`src/rtl/load_exec_unit.sv`:
```
// load_exec_unit: issues one ready load RS entry to memory, broadcasts the data on the CDB, then frees the entry.
// Optional macro LDU_PERF_CNT_EN builds the perf_loads/perf_stall counters (tied to 0 otherwise).
module load_exec_unit #(
  parameter int NUM_ENT  = 3,
  parameter int ADDR_W   = 64,
  parameter int DATA_W   = 64,
  parameter int TAG_BASE = 6
) (
  input  logic                      clk,
  input  logic                      rst_n,
  input  logic [NUM_ENT-1:0]        ready_bus,
  input  logic [NUM_ENT*ADDR_W-1:0] load_addr,
  output logic                      mem_req,
  output logic [ADDR_W-1:0]         mem_addr,
  input  logic                      mem_valid,
  input  logic [DATA_W-1:0]         mem_rdata,
  output logic                      cdb_req,
  input  logic                      cdb_grant,
  output logic [3:0]                cdb_id_out,
  output logic [DATA_W-1:0]         cdb_data_out,
  output logic                      free_tag_flag,
  output logic [3:0]                free_this_tag,
  output logic [31:0]               perf_loads,
  output logic [31:0]               perf_stall
);
  localparam int IDX_W = $clog2(NUM_ENT);
  typedef enum logic [1:0] {IDLE, MEM, CDB, BCAST} state_t;
  state_t             r_state, w_state_nx;
  logic [IDX_W-1:0]   r_idx, w_idx_nx, w_sel;
  logic [ADDR_W-1:0]  r_addr, w_addr_nx;
  logic [DATA_W-1:0]  r_data, w_data_nx;
  logic [3:0]         w_tag;
  logic               w_bcast;
  // ready_bus MSB is entry 0; scanning upward lets the lowest index win
  always_comb begin
    w_sel = '0;
    for (int k = NUM_ENT - 1; k >= 0; k--)
      if (ready_bus[NUM_ENT-1-k]) w_sel = IDX_W'(k);
  end
  always_comb begin
    w_state_nx = r_state;
    w_idx_nx   = r_idx;
    w_addr_nx  = r_addr;
    w_data_nx  = r_data;
    case (r_state)
      IDLE:
        if (|ready_bus) begin
          w_state_nx = MEM;
          w_idx_nx   = w_sel;
          w_addr_nx  = load_addr[w_sel*ADDR_W +: ADDR_W];
        end
      MEM:
        if (mem_valid) begin
          w_state_nx = CDB;
          w_data_nx  = mem_rdata;
        end
      CDB:     w_state_nx = cdb_grant ? BCAST : CDB;
      BCAST:   w_state_nx = IDLE;
      default: w_state_nx = IDLE;
    endcase
  end
  assign w_tag    = 4'(TAG_BASE) + 4'(r_idx);
  assign w_bcast  = (w_state_nx == BCAST);
  assign mem_addr = r_addr;
  always_ff @(posedge clk or negedge rst_n) begin
    if (!rst_n) begin
      r_state       <= IDLE;
      r_idx         <= '0;
      r_addr        <= '0;
      r_data        <= '0;
      mem_req       <= 1'b0;
      cdb_req       <= 1'b0;
      cdb_id_out    <= '0;
      cdb_data_out  <= '0;
      free_tag_flag <= 1'b0;
      free_this_tag <= '0;
    end else begin
      r_state       <= w_state_nx;
      r_idx         <= w_idx_nx;
      r_addr        <= w_addr_nx;
      r_data        <= w_data_nx;
      mem_req       <= (w_state_nx == MEM);
      cdb_req       <= (w_state_nx == CDB);
      cdb_id_out    <= w_bcast ? w_tag : '0;
      cdb_data_out  <= w_bcast ? r_data : '0;
      free_tag_flag <= w_bcast;
      free_this_tag <= w_bcast ? w_tag : '0;
    end
  end
`ifdef LDU_PERF_CNT_EN
  logic [31:0] r_perf_loads, r_perf_stall;
  always_ff @(posedge clk or negedge rst_n) begin
    if (!rst_n) begin
      r_perf_loads <= '0;
      r_perf_stall <= '0;
    end else begin
      if (r_state == BCAST) r_perf_loads <= r_perf_loads + 32'd1;
      if (r_state == CDB && !cdb_grant) r_perf_stall <= r_perf_stall + 32'd1;
    end
  end
  assign perf_loads = r_perf_loads;
  assign perf_stall = r_perf_stall;
`else
  assign perf_loads = '0;
  assign perf_stall = '0;
`endif
endmodule

```
`config.mk`:
```
export PLATFORM = ihp-sg13g2
export DESIGN_NAME = load_exec_unit
export DESIGN_NICKNAME = d
export VERILOG_FILES = /design/src/rtl/load_exec_unit.sv
export SDC_FILE = /design/constraint.sdc
export NUM_CORES = 1
export LEC_CHECK = 0
export CAP_MARGIN = 20
export CORE_AREA = 20 20 279 282
export DETAILED_ROUTE_END_ITERATION = 10
export DIE_AREA = 0 0 299 302
export DONT_BUFFER_PORTS = 1
export GPL_ROUTABILITY_DRIVEN = 0
export GPL_TIMING_DRIVEN = 1
export MAX_ROUTING_LAYER = Metal4
export REMOVE_ABC_BUFFERS = 1
export SYNTH_ARGS = -nofsm -noshare
export SYNTH_HDL_FRONTEND = slang
export SYNTH_SLANG_ARGS = --single-unit
```
`constraint.sdc`:
```
create_clock -name clk -period 2.2 [get_ports clk]
set_input_delay 0.33 -clock clk [delete_from_list [all_inputs] [get_ports clk]]
set_output_delay 0.33 -clock clk [all_outputs]
set_load 0.02 [all_outputs]
```
`ihp-sg13g2_excerpts/config.mk`:
```
# Excerpt of ihp-sg13g2/config.mk
# The design's config.mk overrides what is set with ?=.
export DONT_USE_CELLS += \
sg13g2_lgcp_1 \
sg13g2_sighold \
sg13g2_slgcp_1 \
sg13g2_dfrbp_2
export IO_PLACER_V ?= Metal2
export IO_PLACER_H ?= Metal3
export MIN_ROUTING_LAYER    ?= Metal2
export MAX_ROUTING_LAYER    ?= Metal5
```
`ihp-sg13g2_excerpts/tech.lef`:
```
# Excerpt of ihp-sg13g2/lef/sg13g2_tech.lef
LAYER Metal1
  TYPE ROUTING ;
  DIRECTION HORIZONTAL ;
  PITCH 0.42 ;
  WIDTH 0.16 ;
END Metal1
LAYER Metal2
  TYPE ROUTING ;
  DIRECTION VERTICAL ;
  PITCH 0.48 ;
  WIDTH 0.20 ;
END Metal2
LAYER Metal3
  TYPE ROUTING ;
  DIRECTION HORIZONTAL ;
  PITCH 0.42 ;
  WIDTH 0.20 ;
END Metal3
LAYER Metal4
  TYPE ROUTING ;
  DIRECTION VERTICAL ;
  PITCH 0.48 ;
  WIDTH 0.20 ;
END Metal4
LAYER Metal5
  TYPE ROUTING ;
  DIRECTION HORIZONTAL ;
  PITCH 0.42 ;
  WIDTH 0.20 ;
END Metal5
# Excerpt of ihp-sg13g2/lef/sg13g2_stdcell.lef
SITE CoreSite
  CLASS CORE ;
  SIZE 0.48 BY 3.78 ;
END CoreSite
```
`ihp-sg13g2_excerpts/setRC.tcl`:
```
# Excerpt of ihp-sg13g2/setRC.tcl
# kohm/um and pF/um, for estimates until the routed wires are extracted.
set_layer_rc -layer Metal2 -resistance 2.53519E-03 -capacitance 1.69121E-04
set_layer_rc -layer Metal3 -resistance 1.54329E-03 -capacitance 1.82832E-04
set_layer_rc -layer Metal4 -resistance 6.31424E-04 -capacitance 1.66454E-04
set_layer_rc -layer Metal5 -resistance 6.84051E-04 -capacitance 8.57431E-05
set_wire_rc -signal -resistance 2.07259E-03 -capacitance 1.73072E-04
set_wire_rc -clock -resistance 2.48603E-03 -capacitance 1.44812E-04
```
`ihp-sg13g2_excerpts/cells.lib`:
```
/* Parts of the Liberty data used for synthesis and timing (excerpt, values as in the source).
   Cells: for some kinds of gate, the type with the most total area after synthesis. Some cells of
   the worst setup path after synthesis are included. Delay tables are given for some arcs of that
   path, cut to the rows and columns near its slews and loads. Where several tables fit an arc's
   edges, the slowest sets its delay; tables that set no delay on this path are left out. Everything
   else is left out. */
/* ihp-sg13g2/lib/sg13g2_stdcell_typ_1p20V_25C.lib */
library (sg13g2_stdcell_typ_1p20V_25C) {
  delay_model : table_lookup;
  capacitive_load_unit (1,pf);
  leakage_power_unit : "1pW";
  time_unit : "1ns";
  voltage_unit : "1V";
  nom_temperature : 25;
  nom_voltage : 1.2;
  operating_conditions (sg13g2_stdcell_typ_1p20V_25C) {
    process : 1;
    temperature : 25;
    voltage : 1.2;
  }
  lu_table_template (TIMING_DELAY_7x7ds1) {
    variable_1 : input_net_transition;
    variable_2 : total_output_net_capacitance;
  }
  cell (sg13g2_buf_1) {
    area : 7.2576;
    pin (X) {
      direction : "output";
      function : "A";
      max_capacitance : 0.3;
      timing () {
        related_pin : "A";
        timing_sense : positive_unate;
        timing_type : combinational;
        cell_rise (TIMING_DELAY_7x7ds1) {
          index_1 ("0.0186, 0.0966, 0.174");
          index_2 ("0.001, 0.0234, 0.039");
          values ( \
            "0.0497009, 0.115315, 0.158891", \
            "0.0829743, 0.149228, 0.192875", \
            "0.103788, 0.170779, 0.214343" \
          );
        }
      }
    }
    pin (A) {
      direction : "input";
      capacitance : 0.00226339;
    }
  }
  cell (sg13g2_buf_4) {
    area : 14.5152;
    pin (X) {
      direction : "output";
      function : "A";
      max_capacitance : 1.2;
      timing () {
        related_pin : "A";
        timing_sense : positive_unate;
        timing_type : combinational;
        cell_rise (TIMING_DELAY_7x7ds1) {
          index_1 ("0.0186, 0.0966, 0.174");
          index_2 ("0.001, 0.0936");
          values ( \
            "0.0708627, 0.146472", \
            "0.112562, 0.189354", \
            "0.142069, 0.221334" \
          );
        }
      }
    }
    pin (A) {
      direction : "input";
      capacitance : 0.00370215;
    }
  }
  cell (sg13g2_buf_8) {
    area : 23.5872;
    pin (X) {
      direction : "output";
      function : "A";
      max_capacitance : 2.4;
      timing () {
        related_pin : "A";
        timing_sense : positive_unate;
        timing_type : combinational;
        cell_rise (TIMING_DELAY_7x7ds1) {
          index_1 ("0.0186, 0.0966");
          index_2 ("0.001, 0.1872, 0.312");
          values ( \
            "0.0558704, 0.128711, 0.172578", \
            "0.0936785, 0.167695, 0.211413" \
          );
        }
      }
    }
    pin (A) {
      direction : "input";
      capacitance : 0.00856578;
    }
  }
  cell (sg13g2_dfrbpq_1) {
    area : 48.9888;
    cell_leakage_power : 510.516;
    pin (Q) {
      direction : "output";
      function : "IQ";
      max_capacitance : 0.3;
    }
    pin (CLK) {
      direction : "input";
      capacitance : 0.00276968;
    }
    pin (D) {
      direction : "input";
      capacitance : 0.00141962;
    }
    pin (RESET_B) {
      direction : "input";
      capacitance : 0.00508666;
    }
    ff (IQ,IQN) {
      clear : "RESET_B'";
      clocked_on : "CLK";
      next_state : "D";
    }
  }
  cell (sg13g2_mux2_1) {
    area : 18.144;
    cell_leakage_power : 246.339;
    pin (X) {
      direction : "output";
      function : "(!S*A0)+(S*A1)";
      max_capacitance : 0.3;
    }
    pin (A0) {
      direction : "input";
      capacitance : 0.00278055;
    }
    pin (A1) {
      direction : "input";
      capacitance : 0.00288461;
    }
    pin (S) {
      direction : "input";
      capacitance : 0.00505031;
    }
  }
  cell (sg13g2_nand2_1) {
    area : 7.2576;
    pin (Y) {
      direction : "output";
      function : "!(A*B)";
      max_capacitance : 0.3;
      timing () {
        related_pin : "B";
        timing_sense : negative_unate;
        timing_type : combinational;
        cell_fall (TIMING_DELAY_7x7ds1) {
          index_1 ("0.0186, 0.0966, 0.174");
          index_2 ("0.001, 0.0234");
          values ( \
            "0.0350609, 0.128175", \
            "0.0596944, 0.16506", \
            "0.0739712, 0.196359" \
          );
        }
      }
    }
    pin (A) {
      direction : "input";
      capacitance : 0.00288593;
    }
    pin (B) {
      direction : "input";
      capacitance : 0.00297812;
    }
  }
  cell (sg13g2_o21ai_1) {
    area : 9.072;
    cell_leakage_power : 126.64;
    pin (Y) {
      direction : "output";
      function : "!((A1+A2)*B1)";
      max_capacitance : 0.3;
      timing () {
        related_pin : "A2";
        timing_sense : negative_unate;
        timing_type : combinational;
        cell_rise (TIMING_DELAY_7x7ds1) {
          index_1 ("0.0186, 0.0966");
          index_2 ("0.001, 0.0234, 0.039");
          values ( \
            "0.0584838, 0.216364, 0.323736", \
            "0.0878974, 0.251992, 0.359716" \
          );
        }
      }
      timing () {
        related_pin : "B1";
        timing_sense : negative_unate;
        timing_type : combinational;
        when : "(!A1 * A2)";
        cell_rise (TIMING_DELAY_7x7ds1) {
          index_1 ("0.0186, 0.0966, 0.174");
          index_2 ("0.001, 0.0234");
          values ( \
            "0.0262113, 0.103863", \
            "0.049992, 0.147256", \
            "0.0625123, 0.18345" \
          );
        }
      }
    }
    pin (A1) {
      direction : "input";
      capacitance : 0.00337155;
    }
    pin (A2) {
      direction : "input";
      capacitance : 0.0033406;
    }
    pin (B1) {
      direction : "input";
      capacitance : 0.00320963;
    }
  }
  cell (sg13g2_or2_1) {
    area : 9.072;
    pin (X) {
      direction : "output";
      function : "(A+B)";
      max_capacitance : 0.3;
      timing () {
        related_pin : "A";
        timing_sense : positive_unate;
        timing_type : combinational;
        cell_fall (TIMING_DELAY_7x7ds1) {
          index_1 ("0.0186, 0.0966");
          index_2 ("0.001, 0.0234, 0.039");
          values ( \
            "0.0927283, 0.157376, 0.193404", \
            "0.122088, 0.187558, 0.223618" \
          );
        }
      }
    }
    pin (A) {
      direction : "input";
      capacitance : 0.00246875;
    }
    pin (B) {
      direction : "input";
      capacitance : 0.00229712;
    }
  }
}
```
Cells and area after synthesis, for the excerpt's cell types --
Cells by type:
- dfrbpq_1 | count 202, area of all instances 9895.7 sq um
- o21ai_1 | count 192, area of all instances 1741.8 sq um
- mux2_1 | count 64, area of all instances 1161.2 sq um
- or2_1 | count 65, area of all instances 589.7 sq um
- buf_1 | count 72, area of all instances 522.5 sq um
- nand2_1 | count 65, area of all instances 471.7 sq um
- buf_8 | count 14, area of all instances 330.2 sq um
- buf_4 | count 11, area of all instances 159.7 sq um
- other types (14) | count 116, area of all instances 1045.1 sq um
- all cells | count 801, area of all instances 15917.7 sq um

Slew, load and delay along the worst setup path after synthesis --
OpenSTA, ideal clock, no wires.
Start of the path: kind input -> register, arrival at the input port 0.3300 ns
Arc by arc:
- or2_1 | pins A->X, edge in and out fall->fall, input slew 0.0000 ns, fanout 2, output load 0.0060 pF, arc delay 0.1002 ns
- o21ai_1 | pins A2->Y, edge in and out fall->rise, input slew 0.0364 ns, fanout 1, output load 0.0023 pF, arc delay 0.0744 ns
- buf_1 | pins A->X, edge in and out rise->rise, input slew 0.0623 ns, fanout 2, output load 0.0114 pF, arc delay 0.0989 ns
- buf_8 | pins A->X, edge in and out rise->rise, input slew 0.0571 ns, fanout 10, output load 0.0348 pF, arc delay 0.0878 ns
- buf_4 | pins A->X, edge in and out rise->rise, input slew 0.0323 ns, fanout 10, output load 0.0310 pF, arc delay 0.1027 ns
- nand2_1 | pins B->Y, edge in and out rise->fall, input slew 0.0480 ns, fanout 1, output load 0.0031 pF, arc delay 0.0536 ns
- o21ai_1 | pins B1->Y, edge in and out fall->rise, input slew 0.0457 ns, fanout 1, output load 0.0014 pF, arc delay 0.0360 ns
End of the path: arrival time 0.8836 ns, required time 2.0732 ns, setup slack 1.1896 ns

==> flow_metrics.tcl <==
set metrics [dict create \
    worst_pin_slew_ps 511 \
    drive_gt1_frac 0.0596 \
    vias 5552 \
    grtUsagemetal3 0.0940 \
    core_area_sq_mm 0.0665 \
    drt_iter0_markers 296 \
    slew_viol_final 0 \
    area_growth_syn_to_layout_pct 8.10 \
    max_cap_viol_count 0 \
    ir_drop_uv 7730 \
    fmax_ghz 0.684 \
    cts.path.max_buffers 3 \
    use_metal4 0.000722 \
    p_leak_nw 3190 \
    nNetsFinal 1118 \
    cts_tree "done" \
    hpwl_um 32300 \
    ctsHoldBuffers 0 \
    cp_max_fo 8 \
    wl_per_cell_um 45.6 \
    firstDrtPassIters 4 \
    insertion_delay_ps 300 \
    power_density_mw_per_mm2 742 \
    ant_nets 0 \
    synth_largest_area_cell "dfrbpq_1" \
    avgSynthCellArea_sq_um 19.9 \
    endpoint_kind "flip-flop" \
    filler_cell_count 4410 \
    start_util 0.239 \
    ctsResizeCount 0 \
    setup_ws_ps 739 \
    place_area_sq_mm 0.0158 \
    cts_setup_buffers 0 \
    cp_data_required_time_ps 2360 \
    clk_pin_slew_worst_paths_ps 30 \
    pre_cts_slack_ps 559 \
    min_period_ps 1460 \
    grt_pass1_wl_um 53400 \
    die_area_sq_mm 0.0903 \
    layout_common_cells "202 x dfrbpq_1, 192 x o21ai_1, 67 x and2_1" \
    routed_wl_um 39000 \
    syn_area_sq_mm 0.0159 \
    via_per_inst 6.49 \
    multi_input_area_sq_mm 0.00477 \
    setup_violations 0 \
    regArea_sq_mm 0.00990 \
    path_class "reg -> reg" \
    nWellTaps 0 \
    cts.htree.levels 2 \
    outcome "finished, final reports clean" \
    fin_cells 856 \
    grt_start_max_net_pins 203 \
    grt_overflow 0 \
    finalClockSkew_ps 6.44 \
    synth_cells 801 \
    die_w_um 299 \
    cp.arrival_ps 1620 \
    start_kind "flip-flop" \
    ys_warn_count 1 \
    grt.busiest_layer "Metal2" \
    ys_top_cells_by_area "dfrbpq_1 62%, o21ai_1 11%, mux2_1 7.3%" \
    clock_tree.root_cell "buf_8" \
    die_y_um 302 \
    antenna_found_initial 0 \
    synth_top_area_share 0.622 \
    synth_seq_area_share 0.622 \
    grt.metal2_usage 0.127 \
    yosysUniqueCellTypes 22 \
    rows 68 \
    fin_crit_sh 0.664 \
    grt_pass1_vias 5972 \
    max_slew_margin 0.796 \
    final_common_cell "dfrbpq_1" \
    ys_seq_elements 202 \
    io_buffer_count 0 \
    drv_fanout 0 \
    dpl.cell_count 822 \
    rsz0062_at_grt "false" \
    cts_buffers 31 \
    fin_area_sq_mm 0.0172 \
    clock-sinks 202 \
    hold_viol 0 \
    diodes 0 \
    grtUsageTotal 0.0755 \
    ios 466 \
    final_util 0.259 \
    drc 0 \
    hold_path.class "in -> async" \
]
-- registers in the layout, indices dropped and copies added (netlist names) --
name,count
cdb_data_out,64
mem_addr,64
r_data,64
free_this_tag,3
r_idx,2
r_state,2
cdb_req,1
free_tag_flag,1
mem_req,1
-- power by group --
part | total, mW | switching [mW] | internal (mW)
Combinational | 1.84 | 0.987 | 0.853
Clock | 3.13 | 1.06 | 2.07
Sequential | 7.79 | 0.980 | 6.81
Total | 12.8 | 3.03 | 9.73
-- critical path, cell delays in order, from the launching register on --
cell and delay (ps):
dfrbpq_1 220, nor2_2 120, nor2b_1 140, buf_2 160, buf_1 150, buf_2 150
buf_1 180, o21ai_1 90, o21ai_1 110
-- cells in the mapped netlist, drive strengths merged --
cell and n:
nor3 3, tielo 1, inv 2, o21ai 192, buf 121, a21oi 3
dfrbpq 202, nand2b 2, or3 1, nor2b 4, nand2 65, a21o 1
mux2 64, and2 67, nand3 1, nor2 7, or2 65
-- path summary, 6_finish.rpt --
check	endpoint	slack, ps	depth (start not counted)	start
setup / recovery	mem_addr[1]	740	8	r_state[0]
hold / removal	cdb_data_out[40]	150	0	rst_n
setup reg to reg	mem_addr[1]	740	8	r_state[0]
hold reg to reg	free_this_tag[2]	260	1	r_idx[1]
max in group asynchronous	mem_addr[57]	1930	0	rst_n
min in group clk	r_data[54]	150	1	mem_rdata[54]
-- routing by layer --
metal | wire length (um) | vias to the layer above
Metal1 | - | 2811
Metal2 | 19500 | 2617
Metal3 | 18600 | 124
Metal4 | 935 | 0
Metal5 | 0 | -
-- per-stage QoR --
step | hold slack (ps) | total power [mW] | TNS [ps]
floorplan | 238 | 9.08 | -63650
global placement | 251 | 9.67 | 0
detailed placement | 253 | 9.72 | 0
CTS | 122 | 12.9 | 0
global route | 112 | 13.3 | 0
finish | 149 | 12.8 | 0
-- layout make-up --
class / count / share of cell area
timing repair buffer: 79 / 0.0366
multi-input combinational: 475 / 0.277
clock buffer: 34 / 0.0833
sequential: 202 / 0.575
inverter: 2 / 0.000633
tie: 64 / 0.0270
-- cells by family (layout without fill, tap and decap cells) --
kind of cell,after synthesis,after routing,synth area share
AO/OA/AOI/OAI,196,196,0.112
buffers and inverters,123,115,0.0780
flip-flops,202,202,0.622
multiplexers,64,64,0.0730
other,1,64,0.000456
AND/OR/NAND/NOR,215,215,0.115
Power figures use the tool's default switching activity.
